`src/rtl/cpu_types_pkg.sv`:
```
`default_nettype none
// ============================================================================
//  Module      : cpu_types_pkg
//  Description : Shared types for the 5-stage core: the hazard controller
//                state encoding, the register-index type and the hard-wired
//                zero register index.
//  Revision    : 1.0 - initial release
// ============================================================================
package cpu_types_pkg;

    localparam int REG_W = 5;

    typedef logic [REG_W-1:0] regbits_t;

    localparam regbits_t REG_ZERO = '0;

    typedef enum logic [1:0] {
        RUN   = 2'd0,
        DWAIT = 2'd1,
        HALT  = 2'd2
    } hzd_state_t;

endpackage : cpu_types_pkg
`default_nettype wire

```
`src/rtl/hazard_perf_ctr.sv`:
```
`default_nettype none
// ============================================================================
//  Module      : hazard_perf_ctr
//  Description : One saturating event counter. Counts clock cycles on which
//                'inc' is high and sticks at all-ones.
//  Ports       : CLK   - clock
//                RST   - synchronous active-high reset, clears the count
//                inc   - count enable for this cycle
//                count - current count (CNT_W bits)
//  Revision    : 1.0 - initial release
// ============================================================================
module hazard_perf_ctr #(
    parameter int CNT_W = 32
) (
    input  logic             CLK,
    input  logic             RST,
    input  logic             inc,
    output logic [CNT_W-1:0] count
);

    always_ff @(posedge CLK) begin
        if (RST) begin
            count <= '0;
        end else if (inc && (count != '1)) begin
            count <= count + CNT_W'(1);
        end
    end

endmodule : hazard_perf_ctr
`default_nettype wire

```
`src/rtl/hazard_unit.sv`:
```
`default_nettype none
// ============================================================================
//  Module      : hazard_unit
//  Description : Pipeline stall/flush controller for the 5-stage core.
//                Handles halt, data-memory wait, taken-branch squash,
//                load-use and instruction-memory wait, highest priority
//                first. Outputs are a zero-latency (Mealy) function of the
//                state register and the current inputs.
//  Ports       : CLK, RST          - clock, synchronous active-high reset
//                id_rs, id_rt      - source registers of the ID instruction
//                ex_rd, ex_memRead - destination / is-load of EX instruction
//                ex_branch_tkn     - branch/jump resolved taken in EX
//                mem_dREN/dWEN     - MEM stage data access request
//                dhit, ihit        - data / instruction access complete
//                wb_halt           - halt instruction reached WB
//                *_en, *_flush     - latch enables and bubble loads
//                halted            - sticky core-halted flag
//  Config      : HAZARD_PERF_EN adds saturating counters stall_cycles,
//                loaduse_cnt and flush_cnt (CNT_W bits each).
//  Revision    : 1.0 - initial release
// ============================================================================
module hazard_unit
    import cpu_types_pkg::*;
#(
    parameter int REG_W = 5
`ifdef HAZARD_PERF_EN
    ,
    parameter int CNT_W = 32
`endif
) (
    input  logic             CLK,
    input  logic             RST,
    input  logic [REG_W-1:0] id_rs,
    input  logic [REG_W-1:0] id_rt,
    input  logic [REG_W-1:0] ex_rd,
    input  logic             ex_memRead,
    input  logic             ex_branch_tkn,
    input  logic             mem_dREN,
    input  logic             mem_dWEN,
    input  logic             dhit,
    input  logic             ihit,
    input  logic             wb_halt,
    output logic             pc_en,
    output logic             if_id_en,
    output logic             id_ex_en,
    output logic             ex_mem_en,
    output logic             mem_wb_en,
    output logic             if_id_flush,
    output logic             id_ex_flush,
    output logic             mem_wb_flush,
    output logic             halted
`ifdef HAZARD_PERF_EN
    ,
    output logic [CNT_W-1:0] stall_cycles,
    output logic [CNT_W-1:0] loaduse_cnt,
    output logic [CNT_W-1:0] flush_cnt
`endif
);

    hzd_state_t r_state;
    hzd_state_t w_next_state;
    logic       w_load_use;
    logic       w_dmem_wait;

    // Register 0 is hard-wired zero, so a load targeting it never creates
    // a real dependency.
    assign w_load_use = ex_memRead && (ex_rd != REG_W'(REG_ZERO)) &&
                        ((ex_rd == id_rs) || (ex_rd == id_rt));

    // Once waiting, only dhit releases the freeze; the request lines of the
    // frozen MEM instruction are not re-qualified.
    assign w_dmem_wait = (r_state == DWAIT) ? !dhit
                                            : ((mem_dREN || mem_dWEN) && !dhit);

    always_ff @(posedge CLK) begin
        if (RST) begin
            r_state <= RUN;
        end else begin
            r_state <= w_next_state;
        end
    end

    always_comb begin
        pc_en        = 1'b1;
        if_id_en     = 1'b1;
        id_ex_en     = 1'b1;
        ex_mem_en    = 1'b1;
        mem_wb_en    = 1'b1;
        if_id_flush  = 1'b0;
        id_ex_flush  = 1'b0;
        mem_wb_flush = 1'b0;
        halted       = 1'b0;
        w_next_state = r_state;

        if (RST) begin
            pc_en        = 1'b0;
            if_id_en     = 1'b0;
            id_ex_en     = 1'b0;
            ex_mem_en    = 1'b0;
            mem_wb_en    = 1'b0;
            w_next_state = RUN;
        end else if (r_state == HALT) begin
            pc_en     = 1'b0;
            if_id_en  = 1'b0;
            id_ex_en  = 1'b0;
            ex_mem_en = 1'b0;
            mem_wb_en = 1'b0;
            halted    = 1'b1;
        end else if ((r_state == RUN) && wb_halt) begin
            // Freeze immediately so nothing behind the halt retires.
            pc_en        = 1'b0;
            if_id_en     = 1'b0;
            id_ex_en     = 1'b0;
            ex_mem_en    = 1'b0;
            mem_wb_en    = 1'b0;
            halted       = 1'b1;
            w_next_state = HALT;
        end else if (w_dmem_wait) begin
            // Front of the pipe holds; WB receives bubbles. Any ihit seen
            // now is dropped and IF refetches the held PC.
            pc_en        = 1'b0;
            if_id_en     = 1'b0;
            id_ex_en     = 1'b0;
            ex_mem_en    = 1'b0;
            mem_wb_flush = 1'b1;
            w_next_state = DWAIT;
        end else begin
            // The dhit release cycle from DWAIT lands here too, so a branch
            // or load-use sitting behind the frozen access is still honoured.
            w_next_state = RUN;
            if (ex_branch_tkn) begin
                if_id_flush = 1'b1;
                id_ex_flush = 1'b1;
            end else if (w_load_use) begin
                // Hold IF/ID without flushing even if IF is also waiting,
                // otherwise the stalled ID instruction would be lost.
                pc_en       = 1'b0;
                if_id_en    = 1'b0;
                id_ex_flush = 1'b1;
            end else if (!ihit) begin
                pc_en       = 1'b0;
                if_id_flush = 1'b1;
            end
        end
    end

`ifdef HAZARD_PERF_EN
    logic w_stall_inc;
    logic w_loaduse_inc;
    logic w_flush_inc;

    // Event decode from the control outputs: a squash flushes both IF/ID
    // and ID/EX, a load-use bubble flushes ID/EX alone.
    assign w_stall_inc   = !pc_en && !halted && !RST;
    assign w_loaduse_inc = id_ex_flush && !if_id_flush;
    assign w_flush_inc   = id_ex_flush && if_id_flush;

    hazard_perf_ctr #(.CNT_W(CNT_W)) u_stall_ctr (
        .CLK   (CLK),
        .RST   (RST),
        .inc   (w_stall_inc),
        .count (stall_cycles)
    );

    hazard_perf_ctr #(.CNT_W(CNT_W)) u_loaduse_ctr (
        .CLK   (CLK),
        .RST   (RST),
        .inc   (w_loaduse_inc),
        .count (loaduse_cnt)
    );

    hazard_perf_ctr #(.CNT_W(CNT_W)) u_flush_ctr (
        .CLK   (CLK),
        .RST   (RST),
        .inc   (w_flush_inc),
        .count (flush_cnt)
    );
`endif

endmodule : hazard_unit
`default_nettype wire
```
`config.mk`:
```
export PLATFORM = ihp-sg13g2
export DESIGN_NAME = hazard_unit
export DESIGN_NICKNAME = d
export VERILOG_FILES = /design/src/rtl/cpu_types_pkg.sv /design/src/rtl/hazard_perf_ctr.sv /design/src/rtl/hazard_unit.sv
export SDC_FILE = /design/constraint.sdc
export NUM_CORES = 1
export LEC_CHECK = 0
export BUFFER_PORTS_ARGS = -buffer_cell sg13g2_buf_2
export CORE_AREA = 18 18 81 84
export CTS_CLUSTER_DIAMETER = 150
export DETAILED_ROUTE_END_ITERATION = 8
export DIE_AREA = 0 0 99 102
export SLEW_MARGIN = 20
export SYNTH_ARGS = -nofsm -noshare
export SYNTH_HDL_FRONTEND = slang
export SYNTH_SLANG_ARGS = --single-unit
```
`constraint.sdc`:
```
create_clock -name CLK -period 0.95 [get_ports CLK]
set_input_delay 0.095 -clock CLK [delete_from_list [all_inputs] [get_ports CLK]]
set_output_delay 0.095 -clock CLK [all_outputs]
set_load 0.02 [all_outputs]
```
Word-level counts from Yosys, hierarchy flattened
Cells that the tools add are included.
{"block": "totals", "word_cells": 57, "register_bits": 2, "input_bits": 24}
{"block": "op_classes", "reduce_logical": 9, "eq_ne": 4, "mux": 43}
{"op": "$mux W1", "n": 42}
{"op": "$eq A5 B5 Y1", "n": 2}
{"op": "$reduce_bool A5 Y1", "n": 1}
{"op": "$logic_and A1 B1 Y1", "n": 4}
{"op": "$eq A2 B1 Y1 const B", "n": 1}
{"op": "$eq A2 B2 Y1 const B", "n": 1}
{"op": "$logic_not A2 Y1", "n": 1}
{"op": "$logic_or A1 B1 Y1", "n": 2}
{"op": "$mux W2", "n": 1}
{"op": "$logic_not A1 Y1", "n": 1}

Longest topological paths before layout
Gate-level depths: netlist of run 1.
{"block": "logic_depth", "ltp_word": 9, "mapped_depth": 6, "ltp_nobuf": 6}

Least setup slack after synthesis of run 1
No wires, ideal clock.
{"block": "synth_timing", "path_type": "flip-flop to output port", "start": "reg r_state[1]", "end": "out if_id_flush", "t_required_ns": 0.855, "t_arrival_ns": 0.800, "stages_incl_launch_ff": 5, "slack_ns": 0.055, "path_cell_list": "dfrbpq_1 o21ai_1 nand2b_2 or2_1 nor3_1"}
{"block": "synth_via", "elab_chain_len": 6}
{"element": "start: declaration", "line": "hazard_unit.sv:60", "rtl": "hzd_state_t r_state;"}
{"element": "start signal: assignment", "line": "hazard_unit.sv:79", "rtl": "r_state <= w_next_state;"}
{"element": "$eq A2 B1 Y1", "line": "hazard_unit.sv:72", "rtl": "assign w_dmem_wait = (r_state == DWAIT) ? !dhit"}
{"element": "$mux W1", "line": "hazard_unit.sv:72"}
{"element": "$mux W1", "line": "hazard_unit.sv:118", "rtl": "end else if (w_dmem_wait) begin"}
{"element": "$mux W1", "line": "hazard_unit.sv:109", "rtl": "end else if ((r_state == RUN) && wb_halt) begin"}
{"element": "$mux W1 *", "line": "hazard_unit.sv:102", "rtl": "end else if (r_state == HALT) begin"}
{"element": "$mux W1 *", "line": "hazard_unit.sv:95", "rtl": "if (RST) begin"}
{"element": "end: declaration", "line": "hazard_unit.sv:48", "rtl": "output logic if_id_flush,"}
Mark *: on every way between the ends. The rest lies on a longest branch, timed or not.

Worst setup path in the final report of run 1
{"block": "layout_timing", "start": "reg r_state[1]", "end": "out pc_en"}
{"block": "layout_via", "elab_chain_len": 6}
{"element": "$eq A2 B1 Y1", "line": "hazard_unit.sv:72"}
{"element": "$mux W1", "line": "hazard_unit.sv:72"}
{"element": "$mux W1", "line": "hazard_unit.sv:118"}
{"element": "$mux W1", "line": "hazard_unit.sv:109"}
{"element": "$mux W1 *", "line": "hazard_unit.sv:102"}
{"element": "$mux W1 *", "line": "hazard_unit.sv:95"}
{"element": "end: declaration", "line": "hazard_unit.sv:43", "rtl": "output logic pc_en,"}
Marks and branches as above.

==> results of run 1 <==
[cells in the mapped netlist, drive strengths merged]
cell type	n
buf	1
a21oi	1
or2	1
inv	4
a22oi	1
o21ai	3
nor3	5
nor2b	3
dfrbpq	2
and2	1
or4	1
xor2	10
nand2b	2
nor2	7
tiehi	1
[critical path: cells and delay by family (launching register included)]
kind / cells / cell delay [ns]
AND/OR/NAND/NOR: 3 / 0.35
flip-flops: 1 / 0.17
AO/OA/AOI/OAI: 1 / 0.13
buffers and inverters: 1 / 0.11
[kinds of logic after synthesis]
kind of cell | share of synthesized area [%]
AO/OA/AOI/OAI | 10.1
XOR/XNOR | 27.9
buffers and inverters | 5.92
flip-flops | 18.8
other | 1.39
AND/OR/NAND/NOR | 35.9
[repair_timing]
item,4_1_cts,5_1_grt
pin swaps,7,5
setup buffers,2,1
gates resized for setup,4,3
endpoints found under the setup margin,4,6
[worst max path at each step]
stage	endpoint	cells past startpoint
3_5_place_dp	if_id_flush	7
5_1_grt	id_ex_flush	6
3_3_place_gp	id_ex_flush	7
4_1_cts	id_ex_flush	6
2_1_floorplan	if_id_flush	4
6_report	pc_en	5
[area by class of cell]
| type | instances | area, µm² |
|---|---|---|
| Sequential cell | 2 | 98.0 |
| Timing Repair Buffer | 37 | 341 |
| Tie cell | 2 | 14.5 |
| Clock buffer | 3 | 27.2 |
| Inverter | 4 | 27.2 |
| Multi-Input combinational cell | 35 | 415 |
| Fill cell | 302 | 3090 |
[stage by stage]
stage / hold WS [ns] / power [mW]
6_report: 0.0919 / 0.350
5_1_grt: 0.0884 / 0.376
4_1_cts: 0.0910 / 0.348
3_5_place_dp: 0.229 / 0.247
3_3_place_gp: 0.228 / 0.245
2_1_floorplan: 0.151 / 0.184
[power groups by stage]
stage	combinational (mW)	sequential, mW	clock [mW]
after detailed placement	0.125	0.122	0
after global placement	0.124	0.122	0
after global routing	0.152	0.121	0.102
after CTS	0.133	0.121	0.0942
after floorplan	0.0622	0.121	0
final	0.138	0.121	0.0911
[routing by layer]
metal	share of wire, %	track usage, %
Metal2	62	6.77
Metal3	38	3.27
Metal4	0.41	0
Metal5	0	0
==> run metrics, run 1 <==
Setup crit start=r_state[1]; Inst Count DP=77; Syn. warnings=1; H-tree levels=1; clock share of power=26.0%; row count=17; IO Port Bufs=32; Congestion Overflow GR=0; RSZ-0062 raised after global routing=yes; num ports=33; via count=372; Post-Syn Instances=43; Worst-Skew Late Latency=0.13 ns; Hold-fix buffers, CTS=0; Reg2Reg Setup Slack=0.28 ns; crit path DAT=0.89 ns; largest net degree at the start of global routing=5; most common cell after layout, fill and taps aside=buf_2; Clock Sinks=2; Crit. End Element=primary output; slowest CP cell=or2_2; Switching Share=27.4%; Yosys top cell area share=27.9%; Largest Register=r_state; hold_sp=RST; number of synthesized register bits=2; Worst setup SP type=flop; hold worst-path end=r_state[1]; DR WL Metal3=656 µm; Area Overhead vs Synth=77.4%; max-cap violation count=0; Final setup viols=5; kind of critical path=reg -> out; Leakage=196 nW; CP max FO=4; Synth Cell Area=521 µm²; most frequent cells in the layout=34 x buf_2, 10 x xor2_1, 7 x nor2_1, 5 x nor3_2, 5 x buf_1; initial antenna violation count=0; cell taking the most area after synthesis=xor2_1; Required @ worst endpoint=0.85 ns; WL Metal2=1060 µm; Routed WL=1720 µm; Power Density=379 nW/µm²; Die X=99 µm; Final ANT Viol Nets=0; vias per cell=4.48; Initial Utilization=13.0%; internal cell power=254 µW; worst-margin pin slew=0.152 ns; Largest regs=r_state x2; Residual DRC=0; Flop pwr share=34.5%; final-stage net count=109; Antenna Diode Count=0; Final GP Congestion=0.487; hold depth=2; NetSw=95.9 µW; final worst setup slack=-0.0373 ns; Area after DPL=826 µm²; DIE HEIGHT=102 µm; critical path's largest stage delay=0.18 ns; syn_area_per_cell=12.1 µm²; share of layout cells above drive strength 1=53.0%; Final Hold Viols=0; top post-synthesis cells by area=xor2_1 28%, dfrbpq_1 19%, nor2_1 9.8%; DP Wirelength=1520 µm; setup_tns=-0.117 ns; HP Class=in -> reg; Clock Path Buffers=2; Starting DRT DRC Count=3; DR WL Metal4=7 µm; clk slew on worst S/H paths=0.02 ns; final instance area=924 µm²; routed len/inst=20.8 µm; CTS buffer count=3; vias in the first global route=385; status=complete, but fails checks; DRT Pass-1 Iters=2; Core ar.=4010 µm²; pre-CTS setup slack=0.00402 ns; violated checks=negative setup slack; max reg flops=2; worst r2r dst=r_state[1]; maximum VDD drop=2.80 mV; start of the worst register-to-register path=r_state[1]; Post-Layout Cell Count=83; Fmax=1010 MHz; utilization after layout=23.0%; Tcrit/Tclk final=104%; Max Slew Vio Count=0; first-pass GRT wire length=2530 µm; CTS tree=done; tap cells=0; post-synthesis sequential area ratio=18.8%; total global-route track usage=2.42%; worst clock skew=0.000772 ns; critical-path cell list=o21ai_1 -> nand2b_2 -> or2_2 -> nor3_2 -> buf_2; max_slew headroom=93.9%; combinational fraction of design power=39.4%; DIE AREA=10100 µm²; cells on worst reg2reg path=5; Yosys cell types=18; root buffer cell=buf_2; max-fanout violation count=0; post-route minimum period=0.987 ns
No activity file was read; power rests on OpenSTA's default activity.
==> run 2, diff against run 1 <==
Settings changed: CORE_AREA 18 18 81 84 to 20 20 83 86, DIE_AREA 0 0 99 102 to 0 0 103 106.
==> run metrics, run 2 (synthesis gave the netlist of run 1 again) <==
initial antenna violation count=0 (unchanged); root buffer cell=buf_2; DRT Pass-1 Iters=4 (+2); final-stage net count=109 (unchanged); routed len/inst=22.2 µm (+7.1%); Flop pwr share=35.0% (+0.5 points); Crit. End Element=primary output; Congestion Overflow GR=0 (unchanged); Core ar.=3770 µm² (-5.9%); fill cell count=294 (-2.6%); num ports=33 (unchanged); hold worst-path end=r_state[1]; cells on worst reg2reg path=5 (unchanged); Residual DRC=0 (unchanged); Starting DRT DRC Count=11 (+8); Worst setup SP type=flop; Fmax=1010 MHz (-0.31%); Power Density=381 nW/µm² (+0.43%); Worst-Skew Late Latency=0.13 ns (about the same); Final setup viols=4 (-1); clock share of power=26.4% (+0.4 points); clk slew on worst S/H paths=0.02 ns (about the same); start of the worst register-to-register path=r_state[1]; Final GP Congestion=0.523 (+7.3%); Final ANT Viol Nets=0 (unchanged); row count=16 (-1); Post-Layout Cell Count=83 (unchanged); vias per cell=4.63 (+3.2%); Final Hold Viols=0 (unchanged); crit path DAT=0.90 ns (about the same); Reg2Reg Setup Slack=0.25 ns (-0.03 ns); post-route minimum period=0.990 ns (+0.00305 ns); max-fanout violation count=0 (unchanged); NetSw=92.6 µW (-3.4%); Clock Sinks=2 (unchanged); CTS tree=done; combinational fraction of design power=38.6% (-0.8 points); Initial Utilization=13.8% (+0.81 points); max-cap violation count=0 (unchanged); Switching Share=26.8% (-0.58 points); DIE HEIGHT=106 µm (+3.9%); IO Port Bufs=32 (unchanged); most common cell after layout, fill and taps aside=buf_2; Die X=103 µm (+4.0%); hold_sp=RST; final worst setup slack=-0.0403 ns (-0.00305 ns); vias in the first global route=396 (+2.9%); tap cells=0 (unchanged); internal cell power=252 µW (-0.55%); first-pass GRT wire length=2620 µm (+3.4%); HP Class=in -> reg; Max Slew Vio Count=0 (unchanged); Tcrit/Tclk final=104% (+0.32 points); Clock Path Buffers=2 (unchanged); hold depth=2 (unchanged); hold_ws=0.0974 ns (+0.00548 ns); most frequent cells in the layout=35 x buf_2, 10 x xor2_1, 7 x nor2_1, 4 x buf_1; largest net degree at the start of global routing=5 (unchanged); Largest Register=r_state; maximum VDD drop=2.82 mV (+0.44%); total power=345 µW (-1.3%); Leakage=179 nW (-8.4%); pre-CTS setup slack=0.00732 ns (+0.00330 ns); Inst Count DP=77 (unchanged); CTS buffer count=3 (unchanged); violated checks=negative setup slack; RSZ-0062 raised after global routing=yes; worst r2r dst=r_state[0]; H-tree levels=1 (unchanged); share of layout cells above drive strength 1=51.8% (-1.2 points); via count=384 (+3.2%); DP Wirelength=1680 µm (+11%); max reg flops=2 (unchanged); Largest regs=r_state x2; Area Overhead vs Synth=74.2%; kind of critical path=reg -> out; max_slew headroom=94.2% (+0.32 points); CP max FO=4 (unchanged); Required @ worst endpoint=0.85 ns (about the same); worst-margin pin slew=0.144 ns (-0.00811 ns); Routed WL=1850 µm (+7.1%); DIE AREA=10900 µm² (+8.1%); total global-route track usage=2.38% (-0.040 points); Antenna Diode Count=0 (unchanged); worst clock skew=0.000807 ns (+0.0000355 ns); status=complete, but fails checks
==> run 2: changes by cell type in the layout (fill, tap and decap cells not counted) <==
cell	change
buf_1	-1
inv_2	+1
buf_2	+1
inv_4	-1
nor3_2	-2
nor3_1	+2
==> run 2: final cells by class <==
type / count / area (µm²) / area share, %
repair buffers: 37 / 343 / 37.8
inverters: 4 / 23.6 / 2.60
clock buffers: 3 / 27.2 / 3.00
tie cells: 2 / 14.5 / 1.60
flip-flops and latches: 2 / 98.0 / 10.8
multi-input cells: 35 / 401 / 44.2
==> run 2: timing repair <==
action                                 4_1_cts  5_1_grt
setup endpoints to repair                    3        6
hold buffers                                 0        0
endpoints found under the hold margin        0        0
pin swaps                                    2        4
setup buffers                                2        1
gates resized for setup                      1        4
==> run 2: power by group through the flow <==
stage	Sequential (mW)	Combinational (mW)	Clock (mW)
after floorplan	0.121	0.0622	0
after global placement	0.122	0.123	0
after detailed placement	0.122	0.126	0
after CTS	0.121	0.131	0.0923
after global routing	0.121	0.145	0.0997
final	0.121	0.133	0.0911
==> run 2: metrics by stage <==
step	cell area, µm²	setup TNS [ns]	util, %
final	907	-0.0730	24.0
after detailed placement	826	0	21.9
after floorplan	528	0	-
after global routing	907	-0.380	24.0
after CTS	882	-0.0861	23.4
after global placement	826	0	21.9
==> run 2: layer usage <==
metal	part of all wire, %	track usage, %	routed length [µm]
Metal2	60	6.76	1110
Metal3	37	3.29	685
Metal4	2.8	0	52
Metal5	0	0	0
==> run 2: worst max path at each step <==
stage	end	slack (ns)	startpoint
floorplan	if_id_flush	0.06	r_state[1]
global placement	id_ex_flush	0.02	ex_rd[4]
detailed placement	if_id_flush	0.007	ex_rd[3]
CTS	if_id_flush	-0.04	r_state[1]
global route	id_ex_flush	-0.09	r_state[1]
finish	id_ex_flush	-0.04	r_state[1]
==> run 2: worst max-delay path: stages (launching register included) <==
cell and delay, ns:
dfrbpq_1 0.17, o21ai_1 0.13, nand2b_2 0.07, or2_2 0.17, inv_2 0.04, and2_1 0.10
buf_8 0.08
==> run 3, diff against run 2 <==
Settings changed: CTS_BUF_LIST set to sg13g2_buf_4 sg13g2_buf_8 sg13g2_buf_16, CTS_CLUSTER_DIAMETER 150 to 100.
==> run metrics, run 3 (synthesis gave the netlist of run 1 again) <==
share of layout cells above drive strength 1=53.0% (+1.2 points); CTS buffer count=3 (unchanged); num ports=33 (unchanged); worst r2r dst=r_state[0]; Inst Count DP=77 (unchanged); HP Class=in -> reg; Max Slew Vio Count=0 (unchanged); Clock Path Buffers=2 (unchanged); vias in the first global route=395 (-0.25%); DRT Pass-1 Iters=4 (unchanged); IO Port Bufs=32 (unchanged); Congestion Overflow GR=0 (unchanged); total global-route track usage=2.39% (+0.0096 points); first-pass GRT wire length=2640 µm (+0.57%); max_slew headroom=94.2% (about the same); most frequent cells in the layout=31 x buf_2, 10 x xor2_1, 7 x nor2_1, 4 x buf_1; Worst-Skew Late Latency=0.15 ns (+0.02 ns); routed len/inst=22.1 µm (-0.49%); hold worst-path end=r_state[1]; Final setup viols=5 (+1); total power=404 µW (+17%); worst clock skew=0.000423 ns (-0.000384 ns); Largest regs=r_state x2; Fmax=990 MHz (-2.0%); maximum VDD drop=4.50 mV (+60%); status=complete, but fails checks; max reg flops=2 (unchanged); kind of critical path=reg -> out; crit path DAT=0.92 ns (+0.02 ns); hold depth=2 (unchanged); RSZ-0062 raised after global routing=yes; clk slew on worst S/H paths=0.02 ns (about the same); Area after DPL=826 µm² (unchanged); Tcrit/Tclk final=106% (+2.1 points); vias per cell=4.63 (unchanged); Buf/Inv on CP=2 (unchanged); Reg2Reg Setup Slack=0.25 ns (about the same); DP Wirelength=1680 µm (unchanged); cells on worst reg2reg path=5 (unchanged); Post-Layout Cell Count=83 (unchanged); Starting DRT DRC Count=12 (+1); DIE HEIGHT=106 µm (unchanged); final worst setup slack=-0.0604 ns (-0.0200 ns); Antenna Diode Count=0 (unchanged); Die X=103 µm (unchanged); H-tree levels=1 (unchanged); Crit. End Element=primary output; tap cells=0 (unchanged); largest net degree at the start of global routing=5 (unchanged); initial antenna violation count=0 (unchanged); row count=16 (unchanged); Final ANT Viol Nets=0 (unchanged); most common cell after layout, fill and taps aside=buf_2; post-route minimum period=1.01 ns (+0.0200 ns); slowest CP cell=dfrbpq_1; Final GP Congestion=0.523 (unchanged); root buffer cell=buf_4; Final Hold Viols=0 (unchanged); pre-CTS setup slack=0.00732 ns (unchanged); Largest Register=r_state; Power Density=430 nW/µm² (+13%); CTS tree=done; start of the worst register-to-register path=r_state[1]; DIE AREA=10900 µm² (unchanged); Worst setup SP type=flop; CP max FO=4 (unchanged); hold_sp=RST; max-cap violation count=0 (unchanged); final-stage net count=109 (unchanged); Core ar.=3770 µm² (unchanged); critical path's largest stage delay=0.17 ns (about the same); Area Overhead vs Synth=80.5%; final instance area=940 µm² (+3.6%); Routed WL=1840 µm (-0.49%); Residual DRC=0 (unchanged); violated checks=negative setup slack; critical-path cell list=o21ai_1 -> nand2b_2 -> or2_2 -> inv_2 -> and2_1 -> buf_8; Leakage=179 nW (-0.27%); Required @ worst endpoint=0.85 ns (about the same); Initial Utilization=13.8% (unchanged); Clock Sinks=2 (unchanged); via count=384 (unchanged); family with the most delay on the worst path=simple AND/OR/NAND/NOR gates; worst-margin pin slew=0.144 ns (-0.0000772 ns); max-fanout violation count=0 (unchanged)
## run 3: cell count changes in the layout (fill, tap and decap cells not counted)
cell / change
buf_2: -4
buf_4: +3
buf_8: +1
inv_1: -1
inv_2: +1
## run 3: worst max-delay path by stage
stage                   to  slack (ns)  depth (start not counted)  startpoint
2_1_floorplan  if_id_flush        0.06                          4  r_state[1]
3_3_place_gp   id_ex_flush        0.02                          7    ex_rd[4]
3_5_place_dp   if_id_flush       0.007                          6    ex_rd[3]
4_1_cts        if_id_flush       -0.06                          5  r_state[1]
5_1_grt        id_ex_flush       -0.11                          6  r_state[1]
6_report       id_ex_flush       -0.06                          6  r_state[1]
## run 3: per-layer routing
metal	wire [µm]	share of wire (%)	track usage, %
Metal5	0	0	0
Metal4	62	3.4	0
Metal2	1090	60	6.80
Metal3	680	37	3.29
## run 3: cell type report
| class | count | area [µm²] |
|---|---|---|
| fill | 291 | 2830 |
| multi-input combinational | 35 | 401 |
| timing repair buffer | 37 | 357 |
| sequential | 2 | 98.0 |
| clock buffer | 3 | 43.5 |
| inverter | 4 | 25.4 |
| tie | 2 | 14.5 |
## run 3: stage by stage
step | hold slack, ns | utilization [%] | TNS [ns]
after floorplan | 0.151 | - | 0
after global placement | 0.226 | 21.9 | 0
after global routing | 0.0800 | 24.9 | -0.516
after detailed placement | 0.232 | 21.9 | 0
after CTS | 0.0749 | 23.8 | -0.169
final | 0.0772 | 24.9 | -0.169
## run 3: repair_timing
action / 4_1_cts / 5_1_grt
setup buffers: 2 / 1
gates resized for setup: 1 / 6
setup endpoints to repair: 4 / 6
endpoints found under the hold margin: 0 / 0
pin swaps: 2 / 4
hold buffers: 0 / 0
## run 3: worst reg2reg max path, stage by stage (launching register included)
cell and delay, ns:
dfrbpq_1 0.17, o21ai_1 0.13, nand2b_2 0.07, buf_1 0.07, buf_2 0.08, nor2b_1 0.05
## run 3: where the power goes
group | internal, mW | switching (mW)
Sequential | 0.120 | 0.00124
Clock | 0.114 | 0.0312
Combinational | 0.0756 | 0.0625
